<file path="src/rtl/serial_frame_ctrl_if.sv">
// Bundles the word-level request/result signals and the bit-serial link of serial_frame_ctrl.
// Latency: none; this is wiring only.
// Backpressure: none; Start is simply ignored by the controller while a frame is in flight.
// Ports: Start/Din request a frame; SX/SEn/SClr drive the serial stage and SN returns from it;
//        Busy/Done/Dout/Ovf report status and the reassembled result.
interface serial_frame_ctrl_if #(
    parameter int WIDTH = 4
);
    logic             Start;
    logic [WIDTH-1:0] Din;
    logic             SN;
    logic             SX;
    logic             SEn;
    logic             SClr;
    logic             Busy;
    logic             Done;
    logic [WIDTH-1:0] Dout;
    logic             Ovf;

    // master: the requester, which also hosts the downstream serial stage
    modport master (
        output Start, Din, SN,
        input  SX, SEn, SClr, Busy, Done, Dout, Ovf
    );

    // slave: the frame controller itself
    modport slave (
        input  Start, Din, SN,
        output SX, SEn, SClr, Busy, Done, Dout, Ovf
    );
endinterface

</file>
<file path="src/rtl/serial_frame_ctrl.sv">
// Serialises a WIDTH-bit word LSB-first to a bit-serial stage and reassembles its returned bits.
// Latency: accepted Start edge to Done high is WIDTH+1 cycles; the frame period is WIDTH+3 cycles.
// Backpressure: Start is honoured only in IDLE; requests made in other states are dropped.
// Ports: CLK and Reset (asynchronous, active-low) plus the slave side of serial_frame_ctrl_if.
module serial_frame_ctrl #(
    parameter int WIDTH = 4
) (
    input  logic               CLK,
    input  logic               Reset,
    serial_frame_ctrl_if.slave bus
);
    // Bit-counter width is derived from WIDTH and is not meant to be overridden.
    localparam int CNTW = $clog2(WIDTH + 1);
    localparam logic [CNTW-1:0] LAST_BIT = CNTW'(WIDTH - 1);

    localparam logic [1:0] ST_IDLE  = 2'd0;
    localparam logic [1:0] ST_CLR   = 2'd1;
    localparam logic [1:0] ST_SHIFT = 2'd2;
    localparam logic [1:0] ST_DONE  = 2'd3;

    logic [1:0]       state;
    logic [WIDTH-1:0] shreg;
    logic [WIDTH-1:0] res;
    logic [WIDTH-1:0] res_nxt;
    logic [WIDTH-1:0] dout;
    logic [CNTW-1:0]  cnt;
    logic             din_msb;
    logic             ovf;

    // Returned bits enter at the top and walk down, so the first one ends in bit 0.
    assign res_nxt = {bus.SN, res[WIDTH-1:1]};

    always_ff @(posedge CLK or negedge Reset) begin
        if (!Reset) begin
            state   <= ST_IDLE;
            shreg   <= '0;
            res     <= '0;
            dout    <= '0;
            cnt     <= '0;
            din_msb <= 1'b0;
            ovf     <= 1'b0;
        end else begin
            case (state)
                ST_IDLE: begin
                    if (bus.Start) begin
                        shreg   <= bus.Din;
                        din_msb <= bus.Din[WIDTH-1];
                        cnt     <= '0;
                        state   <= ST_CLR;
                    end
                end
                ST_CLR: begin
                    state <= ST_SHIFT;
                end
                ST_SHIFT: begin
                    shreg <= shreg >> 1;
                    res   <= res_nxt;
                    cnt   <= cnt + 1'b1;
                    if (cnt == LAST_BIT) begin
                        // Publish on the last data edge so the final SN is included;
                        // res_nxt[WIDTH-1] is that SN, i.e. the new Dout MSB.
                        dout  <= res_nxt;
                        ovf   <= din_msb & bus.SN;
                        state <= ST_DONE;
                    end
                end
                ST_DONE: begin
                    state <= ST_IDLE;
                end
                default: begin
                    state <= ST_IDLE;
                end
            endcase
        end
    end

    // Link outputs decode from state only, so Start never reaches an output combinationally.
    assign bus.SClr = (state == ST_CLR);
    assign bus.SEn  = (state == ST_SHIFT);
    assign bus.SX   = (state == ST_SHIFT) & shreg[0];
    assign bus.Busy = (state == ST_CLR) | (state == ST_SHIFT);
    assign bus.Done = (state == ST_DONE);
    assign bus.Dout = dout;
    assign bus.Ovf  = ovf;
endmodule

</file>
<file path="src/flat_wrapper.sv">
// flat-port wrapper written by rule: the top's interface ports become plain ports
module serial_frame_ctrl_flat 
#(
    parameter int WIDTH = 4
)
  (CLK, Reset, bus_Start, bus_Din, bus_SN, bus_SX, bus_SEn, bus_SClr, bus_Busy, bus_Done, bus_Dout, bus_Ovf);
  serial_frame_ctrl_if #(.WIDTH(WIDTH)) bus_i ();
  input  logic CLK;
  input  logic Reset;
  input wire logic [$bits(bus_i.Start)-1:0] bus_Start;
  input wire logic [$bits(bus_i.Din)-1:0] bus_Din;
  input wire logic [$bits(bus_i.SN)-1:0] bus_SN;
  output wire logic [$bits(bus_i.SX)-1:0] bus_SX;
  output wire logic [$bits(bus_i.SEn)-1:0] bus_SEn;
  output wire logic [$bits(bus_i.SClr)-1:0] bus_SClr;
  output wire logic [$bits(bus_i.Busy)-1:0] bus_Busy;
  output wire logic [$bits(bus_i.Done)-1:0] bus_Done;
  output wire logic [$bits(bus_i.Dout)-1:0] bus_Dout;
  output wire logic [$bits(bus_i.Ovf)-1:0] bus_Ovf;
  assign bus_i.Start = bus_Start;
  assign bus_i.Din = bus_Din;
  assign bus_i.SN = bus_SN;
  assign bus_SX = bus_i.SX;
  assign bus_SEn = bus_i.SEn;
  assign bus_SClr = bus_i.SClr;
  assign bus_Busy = bus_i.Busy;
  assign bus_Done = bus_i.Done;
  assign bus_Dout = bus_i.Dout;
  assign bus_Ovf = bus_i.Ovf;
  serial_frame_ctrl #(.WIDTH(WIDTH)) u_core (.CLK(CLK), .Reset(Reset), .bus(bus_i));
endmodule
</file>
<file path="config.mk">
export PLATFORM = ihp-sg13g2
export DESIGN_NAME = serial_frame_ctrl_flat
export DESIGN_NICKNAME = d
export VERILOG_FILES = /design/src/rtl/serial_frame_ctrl_if.sv /design/src/rtl/serial_frame_ctrl.sv /design/src/flat_wrapper.sv
export SDC_FILE = /design/constraint.sdc
export NUM_CORES = 1
export LEC_CHECK = 0
export BUFFER_PORTS_ARGS = -buffer_cell sg13g2_buf_2
export CAP_MARGIN = 20
export CORE_AREA = 20 20 83 86
export CTS_BUF_LIST = sg13g2_buf_8
export CTS_CLUSTER_DIAMETER = 30
export DETAILED_ROUTE_END_ITERATION = 10
export DIE_AREA = 0 0 103 106
export PLACE_DENSITY = 0.66
export SLEW_MARGIN = 40
export SYNTH_ARGS = -nofsm -noshare
export SYNTH_HDL_FRONTEND = slang
export SYNTH_SLANG_ARGS = --single-unit
export TNS_END_PERCENT = 1
</file>
<file path="constraint.sdc">
create_clock -name CLK -period 1.8 [get_ports CLK]
set_input_delay 0.18 -clock CLK [delete_from_list [all_inputs] [get_ports CLK]]
set_output_delay 0.18 -clock CLK [all_outputs]
set_load 0.005 [all_outputs]
</file>
==> results of run 1 <==
-- worst reg2reg max path, stage delays in order (launching register included) --
cell and delay, ns:
dfrbpq_1 0.21, nand2b_1 0.23, nor3_2 0.29, mux2_1 0.22
-- state kept, by name, indices dropped and copies added, names as in the netlist --
name and count:
u_core.cnt 3, u_core.bus.Dout 4, u_core.state 2, u_core.shreg 4, u_core.bus.Ovf 1, u_core.din_msb 1
u_core.res 3
-- power by group --
group | total [mW] | switching, mW | internal [mW]
logic | 0.382 | 0.169 | 0.213
registers | 0.876 | 0.0730 | 0.803
clock network | 0.313 | 0.105 | 0.207
total | 1.57 | 0.348 | 1.22
-- synthesized netlist by cell type (all sizes together) --
cell type	instances	area [sq um]
nor2b	5	45.4
and2	4	36.3
nor3	1	16.3
mux2	11	200
buf	3	29.0
or2	2	18.1
nand2b	4	36.3
inv	4	21.8
o21ai	13	118
nor2	1	7.26
a22oi	4	43.4
nand2	2	14.5
dfrbpq	18	882
-- through the flow --
step / instances / power (mW) / setup WS, ns
6_report: 98 / 1.57 / 0.734
5_1_grt: 98 / 1.66 / 0.615
4_1_cts: 98 / 1.60 / 0.697
3_5_place_dp: 91 / 1.28 / 0.704
3_3_place_gp: 91 / 1.26 / 0.768
2_1_floorplan: 72 / 1.13 / 0.913
-- kinds of logic after synthesis --
logic type,after synthesis,share of synthesized area
AOI/OAI and AO/OA,17,0.110
muxes,11,0.136
buffers and inverters,7,0.0346
DFF,18,0.601
and+or+nand+nor,19,0.119
-- worst min path at each step --
| stage | slack, ns | from | cells past startpoint | to |
|---|---|---|---|---|
| finish | 0.23 | Reset | 1 | u_core.bus.Dout[2] |
| CTS | 0.23 | Reset | 1 | u_core.bus.Dout[2] |
| detailed placement | 0.29 | u_core.shreg[1] | 2 | u_core.shreg[1] |
| global route | 0.23 | Reset | 1 | u_core.bus.Dout[2] |
| floorplan | 0.27 | u_core.shreg[0] | 2 | u_core.shreg[0] |
| global placement | 0.28 | u_core.shreg[0] | 2 | u_core.shreg[0] |
-- layout make-up --
type / instances / area [sq um]
clock buffers: 5 / 118
clock inverters: 2 / 10.9
fillers: 231 / 2020
inverters: 4 / 21.8
multi-input cells: 47 / 535
flip-flops and latches: 18 / 882
repair buffers: 22 / 191
-- per-layer routing --
layer	wire (um)	GRT usage	vias to the layer above
Metal2	1350	0.0823	241
Metal3	1050	0.0566	2
Metal1	-	-	314
Metal5	0	0	-
Metal4	2	0	0
==> flow_metrics.env, run 1 <==
export IMPL_outcome="complete, no violations"
export IMPL_utilization=0.466
export IMPL_finalHoldViolCount=0
export IMPL_die_h_um=106
export IMPL_areaGrowthSynthToFinish_pct=19.8
export IMPL_postCtsHoldBufs=0
export IMPL_drive_gt1_frac=0.235
export IMPL_final_common_cell="dfrbpq_1"
export IMPL_wl_um=2410
export IMPL_portBuffers=17
export IMPL_endpoint_kind="flop"
export IMPL_io_pins=18
export IMPL_die_x_um=103
export IMPL_drc=0
export IMPL_final_area_sq_um=1760
export IMPL_fin_tns_setup_ns=0
export IMPL_insertion_delay_ns=0.14
export IMPL_grt_max_degree=9
export IMPL_synthDistinctLibCells=14
export IMPL_tapCellCount=0
export IMPL_cp_cell_sequence="nand2b_1, nor3_2, mux2_1"
export IMPL_drv_cap=0
export IMPL_grt_pass1_vias=613
export IMPL_cts_buffers=5
export IMPL_period_needed_ns=1.07
export IMPL_postRouteAntennaNets=0
export IMPL_worstPathRequired_ns=1.82
export IMPL_fmax_ghz=0.938
export IMPL_regToRegSetupSlack_ns=0.73
export IMPL_worstSetupStartpoint="u_core.state[1]"
export IMPL_via_per_inst=5.68
export IMPL_finalCritPeriodShare=0.592
export IMPL_crit_path_top_delay_cell="nor3_2"
export IMPL_cp_arrival_ns=1.09
export IMPL_cts_setup_buffers=0
export IMPL_core_area_sq_um=3770
export IMPL_hold_slack_ns=0.227
export IMPL_die_area_sq_um=10900
export IMPL_clk_pin_slew_ns=0.03
export IMPL_rr_worst_depth=3
export IMPL_ir_drop_mv=5.14
export IMPL_first_iter_violations=20
export IMPL_finalSetupViolations=0
export IMPL_place_area_sq_um=1630
export IMPL_layout_common_cells="dfrbpq_1, buf_2, o21ai_1"
export IMPL_clockBufferDepth=2
export IMPL_ys_seq_area_frac=0.601
export IMPL_ctsHtreeMaxLevel=2
export IMPL_rsz0062_at_grt="no"
export IMPL_drt_pass1_iterations=2
export IMPL_skew_ns=0.00175
export IMPL_dp_hpwl_um=1890
export IMPL_p_leak_nw=135
export IMPL_diodes=0
export IMPL_cts_sinks=18
export IMPL_maxSlewHeadroom=0.891
export IMPL_dr_total_vias=557
export IMPL_grt_pass1_wl_um=3740
export IMPL_cp_num_buf_inv=0
export IMPL_power_density_nw_per_um2=894
export IMPL_max_slew_worst_pin_slew_ns=0.274
export IMPL_crit_type="reg2reg"
export IMPL_synth_seq_cells=18
export IMPL_grtUsageTotal=0.0338
export IMPL_drv_fanout=0
export IMPL_hp_class="in2async"
export IMPL_ys_warn_count=1
export IMPL_slew_viol_final=0
export IMPL_syn_num_nets=80
export IMPL_slowest_delay_ns=0.29
export IMPL_timing_rr_end="u_core.bus.Ovf"
export IMPL_gp_congestion=0.474
export IMPL_cp_start_kind="flop"
export IMPL_path_max_fanout=8
export IMPL_cts_root_buf="buf_8"
export IMPL_endpoint="u_core.bus.Ovf"
export IMPL_post_drt_wl_per_cell_um=24.6
export IMPL_antenna_found_initial=0
export IMPL_synth_area_sq_um=1470
export IMPL_floorplan_rows=16
export IMPL_initial_core_util=0.389
export IMPL_synth_avg_cell_area_sq_um=20.4
export IMPL_cts_tree="built"
export IMPL_grt_remaining_overflow=0
export IMPL_crit_reg2reg_launch="u_core.state[1]"
export IMPL_path_depth=3
export IMPL_synthCells=72
export IMPL_ctsResizeCount=0
export IMPL_fin_nets=106
export IMPL_critical_path_top_delay_family="simple AND/OR/NAND/NOR gates"
Power figures use the tool's default switching activity.
==> run 2: changes to the inputs <==
- clock period: 1.8 -> 1.1 ns (I/O delays scaled with it)
==> flow_metrics.env, run 2 (synthesized netlist as in run 1, its figures left out) <==
export IMPL_gr_usage_metal3=0.0563
export IMPL_ctsResizeCount=0
export IMPL_fin_nets=107
export IMPL_max_slew_worst_pin_slew_ns=0.271
export IMPL_finalCritPeriodShare=0.871
export IMPL_gp_congestion=0.474
export IMPL_outcome="complete, no violations"
export IMPL_rsz0062_at_grt="no"
export IMPL_multi_input_area_sq_um=535
export IMPL_period_needed_ns=0.958
export IMPL_die_x_um=103
export IMPL_slowest_delay_ns=0.22
export IMPL_endpoint_kind="output pin"
export IMPL_floorplan_rows=16
export IMPL_fin_total_pwr_mw=2.60
export IMPL_grt_pass1_vias=654
export IMPL_grt_remaining_overflow=0
export IMPL_cp_start_kind="flop"
export IMPL_layout_common_cells="dfrbpq_1, buf_2, o21ai_1"
export IMPL_first_iter_violations=51
export IMPL_cts_buffers=5
export IMPL_metal2_usage=0.0910
export IMPL_ctsHtreeMaxLevel=2
export IMPL_dpl_worst_slack_ns=0.166
export IMPL_via_per_inst=6.10
export IMPL_drc=0
export IMPL_grt_pass1_wl_um=4020
export IMPL_final_common_cell="dfrbpq_1"
export IMPL_num_fill_cells=235
export IMPL_place_area_sq_um=1640
export IMPL_cts_root_buf="buf_8"
export IMPL_antenna_found_initial=0
export IMPL_areaGrowthSynthToFinish_pct=20.3
export IMPL_io_pins=18
export IMPL_postCtsHoldBufs=0
export IMPL_post_drt_wl_per_cell_um=25.8
export IMPL_dr_total_vias=604
export IMPL_busiest_layer="Metal2"
export IMPL_die_h_um=106
export IMPL_finalHoldViolCount=0
export IMPL_wl_um=2560
export IMPL_hp_class="in2reg"
export IMPL_cp_cell_sequence="nand2b_1, buf_1, inv_1, and2_1, buf_2"
export IMPL_drive_gt1_frac=0.232
export IMPL_cts_sinks=18
export IMPL_crit_path_top_delay_cell="dfrbpq_1"
export IMPL_core_area_sq_um=3770
export IMPL_clockBufferDepth=2
export IMPL_fin_tns_setup_ns=0
export IMPL_maxSlewHeadroom=0.892
export IMPL_worstPathRequired_ns=0.99
export IMPL_die_area_sq_um=10900
export IMPL_grt_max_degree=9
export IMPL_drt_pass1_iterations=4
export IMPL_insertion_delay_ns=0.14
export IMPL_path_max_fanout=7
export IMPL_drv_cap=0
export IMPL_cp_arrival_ns=0.85
export IMPL_clk_pin_slew_ns=0.03
export IMPL_p_leak_nw=134
export IMPL_crit_type="reg2out"
export IMPL_tapCellCount=0
export IMPL_grtUsageTotal=0.0355
export IMPL_dp_hpwl_um=1940
export IMPL_skew_ns=0.00203
export IMPL_power_density_nw_per_um2=1470
export IMPL_diodes=0
export IMPL_cts_setup_buffers=0
export IMPL_seqCellArea_sq_um=882
export IMPL_final_area_sq_um=1770
export IMPL_fin_ws_ns=0.142
export IMPL_cts_tree="built"
export IMPL_ir_drop_mv=3.82
export IMPL_initial_core_util=0.389
export IMPL_finalSetupViolations=0
export IMPL_portBuffers=17
export IMPL_slew_viol_final=0
export IMPL_drv_fanout=0
export IMPL_use_metal4=0
export IMPL_postRouteAntennaNets=0
export IMPL_fmax_ghz=1.04
==> run 2: final cells by class <==
cell class              count  share of cell area
flip-flops and latches     18               0.499
repair buffers             23               0.112
inverters                   4              0.0123
multi-input cells          47               0.303
clock buffers               5              0.0668
clock inverters             2             0.00617
==> run 2: routing by layer <==
| layer | wire length (um) | part of all wire |
|---|---|---|
| Metal4 | 53 | 0.021 |
| Metal3 | 1080 | 0.42 |
| Metal2 | 1430 | 0.56 |
| Metal5 | 0 | 0 |
==> run 2: worst paths after layout <==
check | from | to | slack [ns] | depth (start not counted)
max | u_core.state[1] | bus_SX | 0.14 | 5
min | bus_Din[3] | u_core.din_msb | 0.18 | 2
max reg2reg | u_core.cnt[0] | u_core.bus.Dout[1] | 0.16 | 3
min reg2reg | u_core.shreg[0] | u_core.shreg[0] | 0.29 | 2
max in group asynchronous | Reset | u_core.res[2] | 0.61 | 2
min in group asynchronous | Reset | u_core.bus.Ovf | 0.20 | 1
==> run 2: per-stage QoR <==
stage                     instances  hold slack, ns  utilization
after floorplan                  72           0.207            -
after global placement           92           0.280        0.434
after detailed placement         92           0.289        0.434
after CTS                        99           0.175        0.468
after global routing             99           0.175        0.468
final                            99           0.176        0.468
==> run 2: critical path: cells and delay by family (launching register included) <==
kind | cells | cell delay, ns
buffers and inverters | 3 | 0.31
flip-flops | 1 | 0.22
AND/OR/NAND/NOR | 2 | 0.19
==> run 2: power breakdown <==
part           switching, mW  internal [mW]  total, mW
clock network          0.181          0.340      0.521
registers              0.126           1.31       1.44
logic                  0.287          0.353      0.640
==> run 3: changes to the inputs <==
==> constraint.sdc (replaced) <==
create_clock -name CLK -period 1.12 [get_ports CLK]
set_input_delay 0.112 -clock CLK [delete_from_list [all_inputs] [get_ports CLK]]
set_output_delay 0.112 -clock CLK [all_outputs]
set_load 0.01 [all_outputs]
==> flow_metrics.env, run 3 (synthesized netlist as in run 1, its figures left out) <==
export IMPL_cts_root_buf="buf_8"
export IMPL_endpoint_kind="output pin"
export IMPL_gp_congestion=0.474
export IMPL_busiest_layer="Metal2"
export IMPL_cts_tree="built"
export IMPL_floorplan_rows=16
export IMPL_clockBufferDepth=2
export IMPL_place_area_sq_um=1640
export IMPL_final_common_cell="dfrbpq_1"
export IMPL_grt_max_degree=9
export IMPL_metal2_usage=0.0952
export IMPL_core_area_sq_um=3770
export IMPL_finalCritPeriodShare=0.867
export IMPL_die_h_um=106
export IMPL_slowest_delay_ns=0.21
export IMPL_utilization=0.468
export IMPL_fin_nets=107
export IMPL_maxSlewHeadroom=0.893
export IMPL_grt_pass1_wl_um=3970
export IMPL_worstPathRequired_ns=1.01
export IMPL_dp_hpwl_um=1910
export IMPL_ctsHtreeMaxLevel=2
export IMPL_postRouteAntennaNets=0
export IMPL_slew_viol_final=0
export IMPL_ir_drop_mv=7.84
export IMPL_period_needed_ns=0.971
export IMPL_outcome="complete, no violations"
export IMPL_wl_um=2490
export IMPL_power_density_nw_per_um2=1460
export IMPL_crit_type="reg2out"
export IMPL_cts_buffers=5
export IMPL_grt_remaining_overflow=0
export IMPL_use_metal4=0
export IMPL_crit_reg2reg_launch="u_core.cnt[0]"
export IMPL_wl_metal4_um=21
export IMPL_drt_pass1_iterations=4
export IMPL_dp_cells=92
export IMPL_dpl_worst_slack_ns=0.194
export IMPL_drc=0
export IMPL_min_from="bus_Din[3]"
export IMPL_max_slew_worst_pin_slew_ns=0.268
export IMPL_final_area_sq_um=1770
export IMPL_fmax_ghz=1.03
export IMPL_via_per_inst=6.00
export IMPL_grt_pass1_vias=639
export IMPL_cp_start_kind="flop"
export IMPL_postCtsHoldBufs=0
export IMPL_route_metal3_wl_um=1010
export IMPL_grtUsageTotal=0.0355
export IMPL_dr_total_vias=594
export IMPL_clk_pin_slew_ns=0.03
export IMPL_antenna_found_initial=0
export IMPL_fin_tns_setup_ns=0
export IMPL_fin_ws_ns=0.149
export IMPL_drive_gt1_frac=0.232
export IMPL_layout_common_cells="dfrbpq_1, buf_2, o21ai_1"
export IMPL_skew_ns=0.00166
export IMPL_finalSetupViolations=0
export IMPL_rsz0062_at_grt="no"
export IMPL_num_fill_cells=225
export IMPL_areaGrowthSynthToFinish_pct=20.3
export IMPL_first_iter_violations=56
export IMPL_gr_usage_metal3=0.0533
export IMPL_io_pins=18
export IMPL_cts_setup_buffers=0
export IMPL_insertion_delay_ns=0.14
export IMPL_crit_path_top_delay_cell="dfrbpq_1"
export IMPL_portBuffers=17
export IMPL_diodes=0
export IMPL_die_area_sq_um=10900
export IMPL_post_drt_wl_per_cell_um=25.2
export IMPL_drv_fanout=0
export IMPL_finalHoldViolCount=0
export IMPL_cp_cell_sequence="nand2b_1, buf_1, inv_1, and2_1, buf_2"
export IMPL_drv_cap=0
export IMPL_metal2_length_um=1460
export IMPL_hp_class="in2reg"
export IMPL_tapCellCount=0
export IMPL_die_x_um=103
export IMPL_cp_arrival_ns=0.86
export IMPL_ctsResizeCount=0
export IMPL_hold_slack_ns=0.183
export IMPL_path_max_fanout=7
export IMPL_worstSetupStartpoint="u_core.state[1]"
export IMPL_cts_sinks=18
export IMPL_initial_core_util=0.389
export IMPL_p_leak_nw=136
export IMPL_instances_no_fill=99
export IMPL_fin_total_pwr_mw=2.58
[run 3: cell type report]
type	instances	area [sq um]	share of cell area
clock buffers	5	118	0.0668
flip-flops and latches	18	882	0.499
repair buffers	23	198	0.112
multi-input cells	47	535	0.303
inverters	4	21.8	0.0123
clock inverters	2	10.9	0.00617
[run 3: power breakdown]
| group | internal [mW] | switching, mW | total, mW |
|---|---|---|---|
| combinational | 0.348 | 0.305 | 0.653 |
| clock | 0.333 | 0.174 | 0.507 |
| sequential | 1.29 | 0.125 | 1.42 |
[run 3: critical path: cells and delay by family (launching register included)]
family	cells	cell delay, ns
flip-flops	1	0.21
AND/OR/NAND/NOR	2	0.19
buffers and inverters	3	0.32
[run 3: worst paths after layout]
check,to,slack [ns],cells past startpoint
max,bus_SX,0.15,5
min,u_core.din_msb,0.18,2
max reg2reg,u_core.bus.Dout[1],0.19,3
min reg2reg,u_core.shreg[0],0.29,2
max in group asynchronous,u_core.res[2],0.63,2
min in group asynchronous,u_core.bus.Ovf,0.20,1
[run 3: routing by layer]
layer	vias up	part of all wire
Metal2	266	0.59
Metal3	12	0.41
Metal5	-	0
Metal1	316	-
Metal4	0	0.0084
